**config.mk**
```make
export PLATFORM = ihp-sg13g2
export DESIGN_NAME = or8x4_rr_arbiter
export DESIGN_NICKNAME = d
export VERILOG_FILES = /design/src/rtl/or8x4_rr_arbiter.sv
export SDC_FILE = /design/constraint.sdc
export NUM_CORES = 1
export LEC_CHECK = 0
export BUFFER_PORTS_ARGS = -buffer_cell sg13g2_buf_1
export CAP_MARGIN = 5
export CORE_MARGIN = 20
export CORE_UTILIZATION = 30
export CTS_CLUSTER_DIAMETER = 120
export DETAILED_ROUTE_END_ITERATION = 10
export PLACE_DENSITY = 0.54
export SYNTH_ARGS = -nofsm -noshare
export SYNTH_HDL_FRONTEND = slang
export SYNTH_SLANG_ARGS = --single-unit
```
**constraint.sdc**
```tcl
create_clock -name CLK -period 1.85 [get_ports CLK]
set_input_delay 0 -clock CLK [delete_from_list [all_inputs] [get_ports CLK]]
set_output_delay 0 -clock CLK [all_outputs]
set_load 0.02 [all_outputs]
```
**src/rtl/or8x4_rr_arbiter.sv**
```systemverilog
// Round-robin arbiter sharing an 8-lane, 4-bit OR-reduction bus.
// One grant at a time, bursts of up to MAX_BURST beats, then rotate.
module or8x4_rr_arbiter #(
    parameter int unsigned MAX_BURST = 4
) (
    input  logic       CLK,
    input  logic       RESET,
    input  logic [7:0] REQ,
    input  logic [3:0] I0,
    input  logic [3:0] I1,
    input  logic [3:0] I2,
    input  logic [3:0] I3,
    input  logic [3:0] I4,
    input  logic [3:0] I5,
    input  logic [3:0] I6,
    input  logic [3:0] I7,
    output logic [7:0] GNT,
    output logic [3:0] O,
    output logic       O_VALID,
    input  logic       O_READY,
    output logic       BUSY
);

    typedef enum logic {
        IDLE,
        GRANT
    } state_t;

    localparam logic [3:0] BURST = 4'(MAX_BURST);

    state_t     state;
    state_t     state_n;
    logic [2:0] ptr;
    logic [2:0] ptr_n;
    logic [2:0] g;
    logic [2:0] g_n;
    logic [3:0] cnt;
    logic [3:0] cnt_n;
    logic [7:0] gnt_n;
    logic [2:0] sel;
    logic [2:0] idx;
    logic       found;
    logic       beat;
    logic [3:0] bus;
    logic [3:0] lane [8];

    assign lane[0] = I0;
    assign lane[1] = I1;
    assign lane[2] = I2;
    assign lane[3] = I3;
    assign lane[4] = I4;
    assign lane[5] = I5;
    assign lane[6] = I6;
    assign lane[7] = I7;

    // First requester at or after the rotating pointer wins.
    always_comb begin
        sel   = '0;
        idx   = '0;
        found = 1'b0;
        for (int k = 0; k < 8; k++) begin
            idx = ptr + 3'(k);
            if (!found && REQ[idx]) begin
                sel   = idx;
                found = 1'b1;
            end
        end
    end

    always_comb begin
        bus = '0;
        for (int i = 0; i < 8; i++) begin
            bus = bus | (lane[i] & {4{GNT[i]}});
        end
    end

    assign O       = bus;
    assign BUSY    = (state == GRANT);
    assign O_VALID = (state == GRANT) && REQ[g];
    assign beat    = O_VALID && O_READY;

    always_comb begin
        state_n = state;
        ptr_n   = ptr;
        g_n     = g;
        cnt_n   = cnt;
        gnt_n   = GNT;
        unique case (state)
            IDLE: begin
                if (found) begin
                    state_n = GRANT;
                    g_n     = sel;
                    gnt_n   = 8'b1 << sel;
                    cnt_n   = '0;
                end
            end
            GRANT: begin
                // Dropped request or full burst both hand the bus back.
                if (!REQ[g] || (beat && (cnt + 4'd1 == BURST))) begin
                    state_n = IDLE;
                    gnt_n   = '0;
                    cnt_n   = '0;
                    ptr_n   = g + 3'd1;
                end else if (beat) begin
                    cnt_n = cnt + 4'd1;
                end
            end
            default: begin
                state_n = IDLE;
                gnt_n   = '0;
            end
        endcase
    end

    always_ff @(posedge CLK) begin
        if (RESET) begin
            state <= IDLE;
            GNT   <= '0;
            ptr   <= '0;
            g     <= '0;
            cnt   <= '0;
        end else begin
            state <= state_n;
            GNT   <= gnt_n;
            ptr   <= ptr_n;
            g     <= g_n;
            cnt   <= cnt_n;
        end
    end

endmodule

```
* After elaboration in Yosys (flattened, before gate mapping)
Cells that the tools add are included.
Storage, ports and cells: register bits 19, bits of input ports 43, output and inout bits 14
Cells by class: $add $sub $neg 9, order comparisons 9, eq/ne operators 4, shift-type cells 1, mux-type cells 44, bitwise logic cells 16, reductions and logical operators 23
Operators with widths (number):
- 3-bit by 4-bit less-than comparator with 1-bit output (second input constant) | 9
- 4-bit bitwise AND | 8
- 4-bit OR | 7
- 1-bit binary-select mux with 3-bit select | 9
- 3-bit two-way mux | 8
- 1-bit two-way mux | 19
- 8-bit two-way mux | 2
- 8-bit one-hot mux with 2 select lines | 1
- 3-bit adder (second input constant) | 4
- 4-bit two-way mux | 3
- 1-bit logical AND | 10
- 1-bit logical NOT | 8
- 4-bit one-hot mux with 2 select lines | 1
- 2-bit AND reduction | 4
- 1-bit by 3-bit left shift with 8-bit output (first input constant) | 1
- 3-bit by 1-bit adder with 3-bit output (second input constant) | 2
- 3-bit by 2-bit adder with 3-bit output (second input constant) | 2
- 4-bit by 1-bit adder with 4-bit output (second input constant) | 1
- 4-bit by 3-bit equality test with 1-bit output (second input constant) | 1
- 3-bit by 1-bit inequality test with 1-bit output (second input constant) | 1
- 2-bit by 1-bit inequality test with 1-bit output (second input constant) | 1
- 2-bit inequality test (second input constant) | 1
- 1-bit one-hot mux with 2 select lines | 1
- 1-bit logical OR | 1
- 1-bit NOT | 1

* Logic depth before layout (Yosys ltp)
Gate-level depths: netlist of the first run.
word-level depth 27, mapped depth 11

* Worst setup path after synthesis of the first run
OpenSTA, ideal clock, no wires.
path type register to register, start register ptr[0], end register GNT[1], setup time 0.131 ns, data arrival time 1.464 ns, path slack 0.255 ns, stages on the path, launching flop included 11, path buffers 2, path through dfrbpq_1 -> buf_16 -> mux4_1 -> mux2_1 -> or2_1 -> or4_1 -> o21ai_1 -> and2_1 -> buf_8 -> nand2_2 -> o21ai_1
On the way: word-level cells in the longest chain between the ends 27, elaborated cells on any way between the ends 58, those cells by class add/sub: 7; eq/ne: 1; shift: 1; mux: 34; reduce/logical: 15
Ends and longest elaborated chain:
- start, declared | line 33 | logic [2:0] ptr;
- start signal, assigned | line 125 | ptr <= ptr_n;
- branches (longest 27 deep; another with 3-bit by 1-bit adder with 3-bit output)
- end signal, assigned | line 124 | GNT <= gnt_n;
- end, declared | line 17 | output logic [7:0] GNT,
Parallel ways; which one is timed is not known. The select of a mux whose other input is x is not followed. A chain may end at the register's enable or synchronous reset.

* Worst setup path after layout of the first run
start register ptr[0], end register GNT[5]
The elaborated chain is that of the path after synthesis.

==> results of run 1 <==
## sequential cells by signal (all words and copies together), names as in the netlist
signal and count:
GNT 8, BUSY 1, g 3, ptr 3
cnt 4
## synth_stat cells, types with 6 or more instances
library cell | number | area share
sg13g2_nand2_1 | 18 | 0.037
sg13g2_nand4_1 | 7 | 0.022
sg13g2_inv_1 | 11 | 0.017
sg13g2_a21oi_1 | 18 | 0.047
sg13g2_nor3_1 | 7 | 0.018
sg13g2_nor2_1 | 22 | 0.046
sg13g2_o21ai_1 | 25 | 0.065
sg13g2_mux4_1 | 8 | 0.087
sg13g2_a22oi_1 | 19 | 0.059
sg13g2_mux2_1 | 15 | 0.078
sg13g2_nand2_2 | 8 | 0.025
sg13g2_dfrbpq_1 | 19 | 0.27
sg13g2_or2_1 | 6 | 0.016
## logic make-up after synthesis
logic type	synth area share
multiplexers	0.165
other	0.00207
XOR/XNOR	0.0249
flip-flops	0.266
buffers and inverters	0.0829
AO/OA/AOI/OAI	0.201
AND/OR/NAND/NOR	0.259
## timing repair
action | in CTS | in global routing
setup endpoints to repair | 0 | 11
setup buffers | 0 | 3
endpoints found under the hold margin | 2 | 0
resized for setup | 0 | 9
hold buffers | 1 | 0
## area by class of cell
type	instances	area share
clock inverters	1	0.00130
clock buffers	5	0.0173
tie cells	19	0.0329
flip-flops and latches	19	0.222
inverters	12	0.0160
multi-input cells	197	0.550
repair buffers	85	0.160
## metal layers
metal   routed length (µm)  vias to the layer above
Metal5                  11                        -
Metal4                 130                        3
Metal3                4190                       34
Metal2                4160                      972
Metal1                   -                     1087
## how the worst max path moves through the flow
stage | from | to | slack (ns) | depth (start not counted)
4_1_cts | ptr[1]$_SDFFE_PP0P_ | GNT[5]$_SDFFE_PP0P_ | 0.006 | 9
5_1_grt | ptr[0]$_SDFFE_PP0P_ | GNT[5]$_SDFFE_PP0P_ | -0.008 | 9
3_3_place_gp | ptr[1]$_SDFFE_PP0P_ | GNT[5]$_SDFFE_PP0P_ | 0.04 | 9
6_report | ptr[0]$_SDFFE_PP0P_ | GNT[5]$_SDFFE_PP0P_ | 0.12 | 9
2_1_floorplan | ptr[0]$_SDFFE_PP0P_ | GNT[1]$_SDFFE_PP0P_ | 0.26 | 10
3_5_place_dp | ptr[1]$_SDFFE_PP0P_ | GNT[5]$_SDFFE_PP0P_ | 0.05 | 9
## power by group
part | switching (µW) | internal [µW]
Clock | 96.1 | 101
Sequential | 110 | 685
Combinational | 676 | 573
Total | 882 | 1360
## critical path, cell delays in order (launching register included)
cell	delay (ns)
sg13g2_dfrbpq_1	0.22
sg13g2_buf_8	0.11
sg13g2_buf_2	0.11
sg13g2_mux4_1	0.21
sg13g2_mux2_2	0.21
sg13g2_nor4_2	0.19
sg13g2_nor3_1	0.08
sg13g2_a22oi_1	0.15
sg13g2_nand4_1	0.18
sg13g2_o21ai_1	0.12
## per-stage QoR
stage / worst slack, ns / area, µm² / hold slack, ns
finish: 0.118 / 4190 / 0.0262
global route: -0.00802 / 4190 / 0.0439
CTS: 0.00611 / 4130 / 0.0235
detailed placement: 0.0459 / 4040 / 0.177
global placement: 0.0433 / 4040 / 0.176
floorplan: 0.255 / 3630 / 0.116
==> summary.md, run 1 <==
| Metric | Value |
|---|---|
| Area of the core | `0.0110 mm²` |
| Most Used Layer, Global Route | `Metal2` |
| Minimum clock period after layout | `roughly 1.7 ns` |
| Placed cells | `328` |
| Clock tree from TritonCTS | `built` |
| Peak clock frequency supported by timing | `between 500 and 600 MHz` |
| Initial Utilization | `0.319` |
| Worst Path Required | `about 1.9 ns` |
| Die outline height | `around 150 µm` |
| Power density relative to cell area | `roughly 530 mW/mm²` |
| Hold Violations, Final | `0` |
| Post-Layout Cell Count | `between 300 and 400` |
| Worst clock skew | `a little under 0.009 ns` |
| Tightest slew margin relative to the limit | `0.914` |
| Total inserted antenna cells | `0` |
| Startpoint types | `flip-flop` |
| Worst hold path type | `primary input to flip-flop` |
| Number of input and output port buffers inserted | `56` |
| GRT Metal2 Usage | `0.119` |
| Final net count | `around 380` |
| #FFs+latches synth | `19` |
| Number of endpoints failing setup at the final stage | `0` |
| Overall routed net length | `about 8.5 mm` |
| Master cell of the clock root buffer | `sg13g2_buf_4` |
| Synthesized cell area | `0.00350 mm²` |
| Full die area | `between 0.02 and 0.025 mm²` |
| Syn avg cell area | `14.4 µm²` |
| Total number of tap cells | `0` |
| Run status | `finished, final reports clean` |
| Register-to-Register Path Depth | `9` |
| End point of the most critical hold path | `cnt[1]$_SDFFE_PP0P_` |
| CP max FO | `8` |
| Capturing element type of the critical path | `flip-flop` |
| Iteration-0 DRC Markers | `between 100 and 150` |
| Clock-pin slew on the worst setup and hold paths | `around 0.040 ns` |
| GRT Resource Usage Total | `0.0505` |
| Number of different library cells in the post-synthesis netlist | `34` |
| Number of H-tree levels | `2` |
| Post-DR wirelength/cell | `25.1 µm` |
| Synthesis warning total | `1` |
| Crit share post-route | `0.936` |
| Max-cap violations | `0` |
| Fill cell count | `a little over 700` |
| Worst supply voltage drop on vdd | `14.2 mV` |
| Post-route ant nets | `0` |
| Maximum root-to-sink buffer count | `2` |
| R2R Path Start | `ptr[0]$_SDFFE_PP0P_` |
| Register area | `~930 µm²` |
| Count of pins on the block boundary | `57` |
| Clock net sink count | `19` |
| Layout Area Growth over Synthesis | `19.7%` |
| Gpl congestion | `roughly 0.58` |
| Setup TNS | `0 ns` |
| Combined area of the multi-input logic cells | `between 0.002 and 0.0025 mm²` |
| Register-to-register setup slack | `~0.12 ns` |
| Global-route wire length before repair | `about 13 mm` |
| Vias per cell | `just over 6` |
| Vias in the first global route | `about 2000` |
| Slew @ Worst Pin | `0.216 ns` |
| Sequential share of the synthesized area | `0.266` |
| Total number of vias | `2096` |
| Final standard cell utilization of the core | `0.382` |
| Critical Setup Path Class | `flip-flop to flip-flop` |
| Data arrival at the endpoint of the critical path | `approximately 1.8 ns` |
| Clock network latency to the later pin of the worst-skew pair | `~0.19 ns` |
| Min-Delay Startpoint | `O_READY` |
| DR pass1 iterations | `4` |
| Commonest cells after routing, fill and taps aside | `76 x sg13g2_buf_1, 25 x sg13g2_o21ai_1, 22 x sg13g2_nor2_1, 19 x sg13g2_tiehi, 19 x sg13g2_a22oi_1` |
| Overall power after layout | `about 2200 µW` |
| Core Rows | `27` |
| Grt total ovfl | `0` |
| Detail Placement HPWL | `a little under 7 mm` |
| CTS Buf Count | `5` |
| Max-fanout violation count | `0` |
| GR Layer Usage Metal3 | `0.0869` |
| Most common cell after layout, fill and taps aside | `sg13g2_buf_1` |
| Leakage power | `roughly 0.44 µW` |
| Final count of pins violating max slew | `0` |
| Gate count of the mapped netlist | `approximately 240` |
| Ratio of cells with drive above 1 in the final layout | `0.0858` |
| Antenna violations before repair | `0` |
| GR Layer Usage Metal4 | `0` |
| Die width | `approximately 150 µm` |
| Number of cells on the worst hold path | `3` |
| Post-detailed-route DRC marker count | `0` |
| Reg2reg end | `GNT[5]$_SDFFE_PP0P_` |
| Commonest register cell after synthesis | `sg13g2_dfrbpq_1` |
| Largest net degree at the start of global routing | `9` |
Note: power is estimated with default switching activity, not from simulation.
==> run 2, diff against run 1 <==
- SETUP_SLACK_MARGIN: not set -> 0.2
- TNS_END_PERCENT: not set -> 1
==> run 2 against run 1 <==
  * Combinational power hardly changed
  * Wire length is 1.4% higher
  * Worst setup slack worse by 0.022 ns
  * Fmax is 1.2% lower
  * First-iteration DRC count is 22% lower
  * Clock skew is 0.00052 ns higher
  * Clock-buffer cell count stayed put
  * Cell count is 1.2% higher
  * Core utilization is 0.43 points higher
  * Sequential cell count stayed put
  * Largest cell class unchanged
  * Clock power hardly changed
==> summary.md, run 2 (same netlist as run 1, synthesis figures left out) <==
| Metric | Value |
|---|---|
| Iteration-0 DRC Markers | `91 (was 116)` |
| Most Used Layer, Global Route | `Metal2 (unchanged)` |
| Full die area | `0.0219 mm² (unchanged)` |
| Slew @ Worst Pin | `0.195 ns (was 0.216 ns)` |
| Reg2reg end | `GNT[5]$_SDFFE_PP0P_ (unchanged)` |
| Global-route wire length before repair | `12.9 mm (was 12.7 mm)` |
| Standard cell area after detailed placement | `0.00404 mm² (unchanged)` |
| Hold Violations, Final | `0 (unchanged)` |
| Worst Path Required | `1.90 ns (about the same)` |
| Clock tree from TritonCTS | `built (unchanged)` |
| GRT Metal2 Usage | `0.121 (was 0.119)` |
| Area of the core | `0.0110 mm² (unchanged)` |
| Clock network latency to the later pin of the worst-skew pair | `0.19 ns (about the same)` |
| Total inserted antenna cells | `0 (unchanged)` |
| Maximum root-to-sink buffer count | `2 (unchanged)` |
| Post-Layout Inst Area | `0.00424 mm² (was 0.00419 mm²)` |
| Critical Setup Path Class | `flip-flop to flip-flop (unchanged)` |
| Vias per cell | `6.14 (was 6.20)` |
| Number of cells on the worst hold path | `3 (unchanged)` |
| Startpoint types | `flip-flop (unchanged)` |
| Most common cell after layout, fill and taps aside | `sg13g2_buf_1 (unchanged)` |
| Master cell of the clock root buffer | `sg13g2_buf_4 (unchanged)` |
| Total number of vias | `2101 (was 2096)` |
| Final net count | `386 (was 382)` |
| Setup TNS | `0 ns (unchanged)` |
| Top Registers | `GNT (8), cnt (4) (unchanged)` |
| Final count of pins violating max slew | `0 (unchanged)` |
| Detail Placement HPWL | `6.86 mm (unchanged)` |
| Run status | `finished, final reports clean (unchanged)` |
| Post-DR wirelength/cell | `25.2 µm (was 25.1 µm)` |
| Number of H-tree levels | `2 (unchanged)` |
| Placed cells | `328 (unchanged)` |
| Overall routed net length | `8.61 mm (was 8.49 mm)` |
| Overall power after layout | `2270 µW (was 2240 µW)` |
| Register-to-Register Path Depth | `9 (unchanged)` |
| GR Layer Usage Metal4 | `0 (unchanged)` |
| GR Layer Usage Metal3 | `0.0873 (was 0.0869)` |
| DR pass1 iterations | `4 (unchanged)` |
| End point of the most critical hold path | `cnt[1]$_SDFFE_PP0P_ (unchanged)` |
| Max-fanout violation count | `0 (unchanged)` |
| Initial Utilization | `0.319 (unchanged)` |
| Antenna violations before repair | `0 (unchanged)` |
| Worst slack at placement | `0.0459 ns (unchanged)` |
| Crit share post-route | `0.948 (was 0.936)` |
| R2R Path Start | `ptr[0]$_SDFFE_PP0P_ (unchanged)` |
| GRT Resource Usage Total | `0.0511 (was 0.0505)` |
| Commonest cells after routing, fill and taps aside | `79 x sg13g2_buf_1, 25 x sg13g2_o21ai_1, 21 x sg13g2_nor2_1, 19 x sg13g2_tiehi, 19 x sg13g2_a22oi_1 (was 76 x sg13g2_buf_1, 25 x sg13g2_o21ai_1, 22 x sg13g2_nor2_1, 19 x sg13g2_tiehi, 19 x sg13g2_a22oi_1)` |
| Number of flip-flops in the largest register | `8 (unchanged)` |
| Post-Layout Cell Count | `342 (was 338)` |
| CTS Buf Count | `5 (unchanged)` |
| Layout Area Growth over Synthesis | `21.1% (was 19.7%)` |
| CP max FO | `8 (unchanged)` |
| Power density relative to cell area | `536 mW/mm² (was 535 mW/mm²)` |
| Register-to-register setup slack | `0.1 ns (was 0.12 ns)` |
| Number of endpoints failing setup at the final stage | `0 (unchanged)` |
| Gpl congestion | `0.583 (unchanged)` |
| Number of input and output port buffers inserted | `56 (unchanged)` |
| Worst supply voltage drop on vdd | `14.2 mV (about the same)` |
| Core Rows | `27 (unchanged)` |
| Clock net sink count | `19 (unchanged)` |
| Post-route ant nets | `0 (unchanged)` |
| Capturing element type of the critical path | `flip-flop (unchanged)` |
| Count of pins on the block boundary | `57 (unchanged)` |
| Die outline height | `148 µm (unchanged)` |
| Min-Delay Startpoint | `O_READY (unchanged)` |
| Leakage power | `0.434 µW (was 0.438 µW)` |
| Total number of tap cells | `0 (unchanged)` |
| Tightest slew margin relative to the limit | `0.922 (was 0.914)` |
| Vias in the first global route | `2057 (was 2036)` |
| Worst clock skew | `0.00940 ns (was 0.00888 ns)` |
| Peak clock frequency supported by timing | `570 MHz (was 577 MHz)` |
| Setup repair after global routing missed its margin | `true` |
| Worst hold path type | `primary input to flip-flop (unchanged)` |
| Max-cap violations | `0 (unchanged)` |
| Register bank with the most flops | `GNT (unchanged)` |
| Clock-pin slew on the worst setup and hold paths | `0.05 ns (was 0.04 ns)` |
| Grt total ovfl | `0 (unchanged)` |
| Largest net degree at the start of global routing | `9 (unchanged)` |
| Minimum clock period after layout | `1.75 ns (was 1.73 ns)` |
| Data arrival at the endpoint of the critical path | `1.80 ns (was 1.78 ns)` |
| Post-detailed-route DRC marker count | `0 (unchanged)` |
| Post-route setup slack | `0.0959 ns (was 0.118 ns)` |
| Ratio of cells with drive above 1 in the final layout | `0.0994 (was 0.0858)` |
| Die width | `148 µm (unchanged)` |
## run 2: cell count changes in the layout (fill, tap and decap cells not counted), sizes merged
cell	previous run	this run
buf	89	93
## run 2: how the worst max path moves through the flow
| stage | slack, ns | start | cells past startpoint | endpoint |
|---|---|---|---|---|
| detailed placement | 0.05 | ptr[1]$_SDFFE_PP0P_ | 9 | GNT[5]$_SDFFE_PP0P_ |
| global placement | 0.04 | ptr[1]$_SDFFE_PP0P_ | 9 | GNT[5]$_SDFFE_PP0P_ |
| finish | 0.1 | ptr[0]$_SDFFE_PP0P_ | 9 | GNT[5]$_SDFFE_PP0P_ |
| floorplan | 0.26 | ptr[0]$_SDFFE_PP0P_ | 10 | GNT[1]$_SDFFE_PP0P_ |
| global route | 0.02 | ptr[0]$_SDFFE_PP0P_ | 9 | GNT[5]$_SDFFE_PP0P_ |
| CTS | 0.16 | ptr[0]$_SDFFE_PP0P_ | 9 | GNT[5]$_SDFFE_PP0P_ |
## run 2: through the flow
stage	util	hold WS (ns)
finish	0.386	0.0268
global route	0.386	0.0439
floorplan	-	0.116
CTS	0.384	0.0235
global placement	0.368	0.176
detailed placement	0.368	0.177
## run 2: final cells by class
type | count | area [µm²]
inverters | 12 | 67.1
clock inverters | 1 | 5.44
multi-input cells | 197 | 2320
tie cells | 19 | 138
fillers | 724 | 6730
flip-flops and latches | 19 | 936
repair buffers | 89 | 706
clock buffers | 5 | 72.6
## run 2: where the power goes
group	total [µW]	internal (µW)	switching [µW]
Clock	198	101	96.3
Sequential	798	688	110
Combinational	1280	589	689
## run 2: routing by layer
layer   part of all wire  wire, µm
Metal5            0.0021        18
Metal2              0.50      4300
Metal3              0.49      4190
Metal4             0.012        99
## run 2: critical path: stages (launching register included)
cell,delay [ns]
sg13g2_dfrbpq_2,0.21
sg13g2_buf_8,0.09
sg13g2_buf_4,0.11
sg13g2_mux4_1,0.20
sg13g2_mux2_2,0.21
sg13g2_nor4_2,0.21
sg13g2_nor3_1,0.08
sg13g2_a22oi_1,0.15
sg13g2_nand4_1,0.23
sg13g2_o21ai_1,0.13
## run 2: repair_timing
action / 4_1_cts / 5_1_grt
pin swaps: 6 / 5
endpoints found under the hold margin: 2 / 0
setup buffers: 4 / 3
resized for setup: 14 / 1
hold buffers: 1 / 0
setup endpoints to repair: 15 / 12
==> run 3, diff against run 2 <==
- ABC_AREA: not set -> 1
- CORE_ASPECT_RATIO: not set -> 0.9
==> run 3 against run 2 <==
  * Clock skew decreased by 0.0070 ns
  * Fmax up 0.54%
  * Area after synthesis shrank 2.1%
  * Wire length decreased by 0.63%
  * Combinational power rose by 48%
  * Critical path type unchanged
  * Critical endpoint is now GNT[6]$_SDFFE_PP0P_
  * Largest cell class unchanged
==> summary.md, run 3 <==
| Metric | Value |
|---|---|
| Run status | `finished, final reports clean (unchanged)` |
| Setup repair after global routing missed its margin | `true (unchanged)` |
| Post-detailed-route DRC marker count | `0 (unchanged)` |
| Maximum root-to-sink buffer count | `2 (unchanged)` |
| End point of the most critical hold path | `BUSY$_SDFF_PP0_ (was cnt[1]$_SDFFE_PP0P_)` |
| Full die area | `0.0216 mm² (was 0.0219 mm²)` |
| Vias in the first global route | `2165 (was 2057)` |
| DR pass1 iterations | `4 (unchanged)` |
| Total inserted antenna cells | `0 (unchanged)` |
| Core Rows | `26 (was 27)` |
| Number of input and output port buffers inserted | `56 (unchanged)` |
| Tightest slew margin relative to the limit | `0.926 (was 0.922)` |
| R2R Path Start | `ptr[0]$_SDFFE_PP0P_ (unchanged)` |
| Register-to-register setup slack | `0.11 ns (was 0.1 ns)` |
| Syn avg cell area | `11.1 µm² (was 14.4 µm²)` |
| Most common cell in the synthesized netlist | `sg13g2_nand2_1 (was sg13g2_o21ai_1)` |
| Clock-pin slew on the worst setup and hold paths | `0.04 ns (was 0.05 ns)` |
| Total number of tap cells | `0 (unchanged)` |
| Post-Layout Inst Area | `0.00435 mm² (was 0.00424 mm²)` |
| Post-DR wirelength/cell | `20.5 µm (was 25.2 µm)` |
| Number of endpoints failing setup at the final stage | `0 (unchanged)` |
| Post-route ant nets | `0 (unchanged)` |
| Synthesized-area fraction occupied by and/or/nand/nor cells | `0.481 (was 0.259)` |
| Number of cells on the worst hold path | `2 (was 3)` |
| Register bank with the most flops | `GNT (unchanged)` |
| Hold-fix buffers, CTS | `0 (was 1)` |
| Power density relative to cell area | `663 mW/mm² (was 536 mW/mm²)` |
| #FFs+latches synth | `19 (unchanged)` |
| Slowest Stage Delay on Critical Path | `0.24 ns (was 0.23 ns)` |
| Top cells by instance count after synthesis | `97 x sg13g2_nand2_1, 36 x sg13g2_nand3_1, 31 x sg13g2_nor2_1 (was 25 x sg13g2_o21ai_1, 22 x sg13g2_nor2_1, 19 x sg13g2_a22oi_1, 19 x sg13g2_dfrbpq_1)` |
| Cell depth of the worst setup path | `15 (was 9)` |
| Total number of vias | `2258 (was 2101)` |
| Startpoint types | `flip-flop (unchanged)` |
| Worst Path Buf+Inv | `3 (was 2)` |
| Clock tree from TritonCTS | `built (unchanged)` |
| Final net count | `462 (was 386)` |
| Commonest register cell after synthesis | `sg13g2_dfrbpq_1 (unchanged)` |
| Peak clock frequency supported by timing | `573 MHz (was 570 MHz)` |
| Area of the core | `0.0110 mm² (about the same)` |
| Register area | `936 µm² (unchanged)` |
| Global-route wire length before repair | `13.6 mm (was 12.9 mm)` |
| Capturing element type of the critical path | `flip-flop (unchanged)` |
| Overall routed net length | `8.55 mm (was 8.61 mm)` |
| Gate count of the mapped netlist | `310 (was 244)` |
| Sequential share of the synthesized area | `0.271 (was 0.266)` |
| Synthesized cell area | `0.00343 mm² (was 0.00350 mm²)` |
| Worst hold path type | `primary input to flip-flop (unchanged)` |
| Grt total ovfl | `0 (unchanged)` |
| Number of different library cells in the post-synthesis netlist | `30 (was 34)` |
| Top Registers | `GNT (8), cnt (4) (unchanged)` |
| Worst slack at placement | `0.0551 ns (was 0.0459 ns)` |
| Register-to-Register Path Depth | `15 (was 9)` |
| CP max FO | `5 (was 8)` |
| Master cell of the clock root buffer | `sg13g2_buf_4 (unchanged)` |
| Wire length on Metal3 | `3.39 mm (was 4.19 mm)` |
| Reg2reg end | `GNT[6]$_SDFFE_PP0P_ (was GNT[5]$_SDFFE_PP0P_)` |
| Most common cell after layout, fill and taps aside | `sg13g2_nand2_1 (was sg13g2_buf_1)` |
| Slowest-stage cell, CP | `sg13g2_dfrbpq_2 (was sg13g2_nand4_1)` |
| Initial Utilization | `0.311 (was 0.319)` |
| Ratio of cells with drive above 1 in the final layout | `0.129 (was 0.0994)` |
| Most area-hungry cell type in the Yosys netlist | `sg13g2_dfrbpq_1 (unchanged)` |
| Final count of pins violating max slew | `0 (unchanged)` |
| Fill cell count | `776 (was 724)` |
| Standard cell area after detailed placement | `0.00401 mm² (was 0.00404 mm²)` |
| Antenna violations before repair | `0 (unchanged)` |
| Compound-cell area share of the yosys netlist | `0.137 (was 0.201)` |
| Number of flip-flops in the largest register | `8 (unchanged)` |
| Critical Setup Path Class | `flip-flop to flip-flop (unchanged)` |
| Post-synthesis share of cell area spent on xor and xnor gates | `0.0254 (was 0.0249)` |
| Kind of cell adding the most delay to the critical path | `simple AND/OR/NAND/NOR gates (unchanged)` |
| Count of pins on the block boundary | `57 (unchanged)` |
| Minimum clock period after layout | `1.74 ns (was 1.75 ns)` |
| Number of H-tree levels | `2 (unchanged)` |
| Min-Delay Startpoint | `RESET (was O_READY)` |
| Largest family of logic cells by synthesized area | `simple AND/OR/NAND/NOR gates (unchanged)` |
| Gpl congestion | `0.497 (was 0.583)` |
| Data arrival at the endpoint of the critical path | `1.80 ns (about the same)` |
| Max-cap violations | `0 (unchanged)` |
| Multiplexer share of the synthesized area | `0 (was 0.165)` |
| Synthesis warning total | `1 (unchanged)` |
| Leakage power | `0.423 µW (was 0.434 µW)` |
| Worst clock skew | `0.00242 ns (was 0.00940 ns)` |
| Detail Placement HPWL | `7.18 mm (was 6.86 mm)` |
| Clock network latency to the later pin of the worst-skew pair | `0.19 ns (about the same)` |
| Worst Path Required | `1.91 ns (was 1.90 ns)` |
| Clock net sink count | `19 (unchanged)` |
| Commonest cells after routing, fill and taps aside | `87 x sg13g2_nand2_1, 79 x sg13g2_buf_1, 36 x sg13g2_nand3_1, 30 x sg13g2_inv_1, 29 x sg13g2_nor2_1 (was 79 x sg13g2_buf_1, 25 x sg13g2_o21ai_1, 21 x sg13g2_nor2_1, 19 x sg13g2_tiehi, 19 x sg13g2_a22oi_1)` |
| Largest net degree at the start of global routing | `9 (unchanged)` |
| Slew @ Worst Pin | `0.185 ns (was 0.195 ns)` |
| Cell types occupying the most area after synthesis | `sg13g2_dfrbpq_1 27%, sg13g2_nand2_1 21%, sg13g2_nand3_1 9.5%, sg13g2_a21oi_1 7.1%, sg13g2_nor2_1 6.6% (was sg13g2_dfrbpq_1 27%, sg13g2_mux4_1 8.7%, sg13g2_mux2_1 7.8%, sg13g2_o21ai_1 6.5%, sg13g2_a22oi_1 5.9%)` |
| Wire length on Metal4 | `230 µm (was 99 µm)` |
| Die width | `153 µm (was 148 µm)` |
| Crit share post-route | `0.943 (was 0.948)` |
| Post-route setup slack | `0.105 ns (was 0.0959 ns)` |
| Cell-by-cell listing of the critical path | `xor2_1, buf_2, nand2_2, o21ai_1, nor2_2, nor2_2, inv_1, nor3_2, nand3_1, buf_2, a21oi_1, nor2_1, nand2_2, nand3_1, a21oi_1 (was buf_8, buf_4, mux4_1, mux2_2, nor4_2, nor3_1, a22oi_1, nand4_1, o21ai_1)` |
| Area share of the largest cell type after synthesis | `0.271 (was 0.266)` |
| Combined area of the multi-input logic cells | `0.00228 mm² (was 0.00232 mm²)` |
| Iteration-0 DRC Markers | `109 (was 91)` |
| Layout Area Growth over Synthesis | `26.9% (was 21.1%)` |
| Worst supply voltage drop on vdd | `5.45 mV (was 14.2 mV)` |
| Hold Violations, Final | `0 (unchanged)` |
| Vias per cell | `5.40 (was 6.14)` |
| Metal2 wire length | `4.93 mm (was 4.30 mm)` |
| Max-fanout violation count | `0 (unchanged)` |
| Die outline height | `141 µm (was 148 µm)` |
| CTS Buf Count | `5 (unchanged)` |
| GRT Resource Usage Total | `0.0537 (was 0.0511)` |
==> run 3: changes by cell type in the layout (fill, tap and decap cells not counted), sizes merged, moves of 11 or more <==
cell,previous run,this run
nand2,26,105
o21ai,25,14
a22oi,19,1
nor2,22,33
mux2,15,0
nand3,2,36
inv,13,32
==> run 3: area by class of cell <==
| cell class | instances | share of cell area |
|---|---|---|
| Clock buffer | 5 | 0.0167 |
| Timing Repair Buffer | 90 | 0.169 |
| Sequential cell | 19 | 0.215 |
| Inverter | 31 | 0.0413 |
| Clock inverter | 1 | 0.00125 |
| Tie cell | 19 | 0.0317 |
| Multi-Input combinational cell | 253 | 0.525 |
==> run 3: how the worst max path moves through the flow <==
stage,startpoint,to,slack [ns]
after floorplan,ptr[1]$_SDFFE_PP0P_,GNT[1]$_SDFFE_PP0P_,0.32
after global placement,ptr[1]$_SDFFE_PP0P_,GNT[0]$_SDFFE_PP0P_,0.07
after detailed placement,ptr[0]$_SDFFE_PP0P_,GNT[1]$_SDFFE_PP0P_,0.06
after CTS,ptr[0]$_SDFFE_PP0P_,GNT[1]$_SDFFE_PP0P_,0.14
after global routing,ptr[0]$_SDFFE_PP0P_,GNT[6]$_SDFFE_PP0P_,-0.04
final,ptr[0]$_SDFFE_PP0P_,GNT[6]$_SDFFE_PP0P_,0.11
==> run 3: per-stage QoR <==
stage / instances / hold WS (ns) / util / total power [µW] / TNS [ns]
after floorplan: 328 / 0.0587 / - / 2060 / 0
after global placement: 396 / 0.223 / 0.363 / 2480 / 0
after detailed placement: 396 / 0.213 / 0.363 / 2480 / 0
after CTS: 414 / 0.0118 / 0.385 / 2810 / 0
after global routing: 418 / 0.0172 / 0.394 / 3170 / -0.119
final: 418 / 0.0123 / 0.394 / 2890 / 0
==> run 3: power by group <==
group | switching (µW) | internal (µW) | total, µW
sequential | 96.4 | 709 | 806
combinational | 1150 | 739 | 1890
clock | 93.8 | 101 | 195
total | 1340 | 1550 | 2890
==> run 3: layer usage <==
layer / vias up / GRT usage / share of wire
Metal5: - / 0 / 0
Metal4: 0 / 0 / 0.027
Metal3: 48 / 0.0771 / 0.40
Metal2: 973 / 0.147 / 0.58
Metal1: 1237 / - / -
==> run 3: cells by family after synthesis <==
logic type                after synthesis
DFF                                    19
xor gates and xnor gates                6
other                                   1
buffers and inverters                  37
and+or+nand+nor                       199
AOI/OAI and AO/OA                      48
==> run 3: what timing repair did <==
item,4_1_cts,5_1_grt
setup endpoints to repair,15,15
setup buffers,12,4
pin swaps,12,17
hold endpoints to repair,0,0
resized for setup,14,18
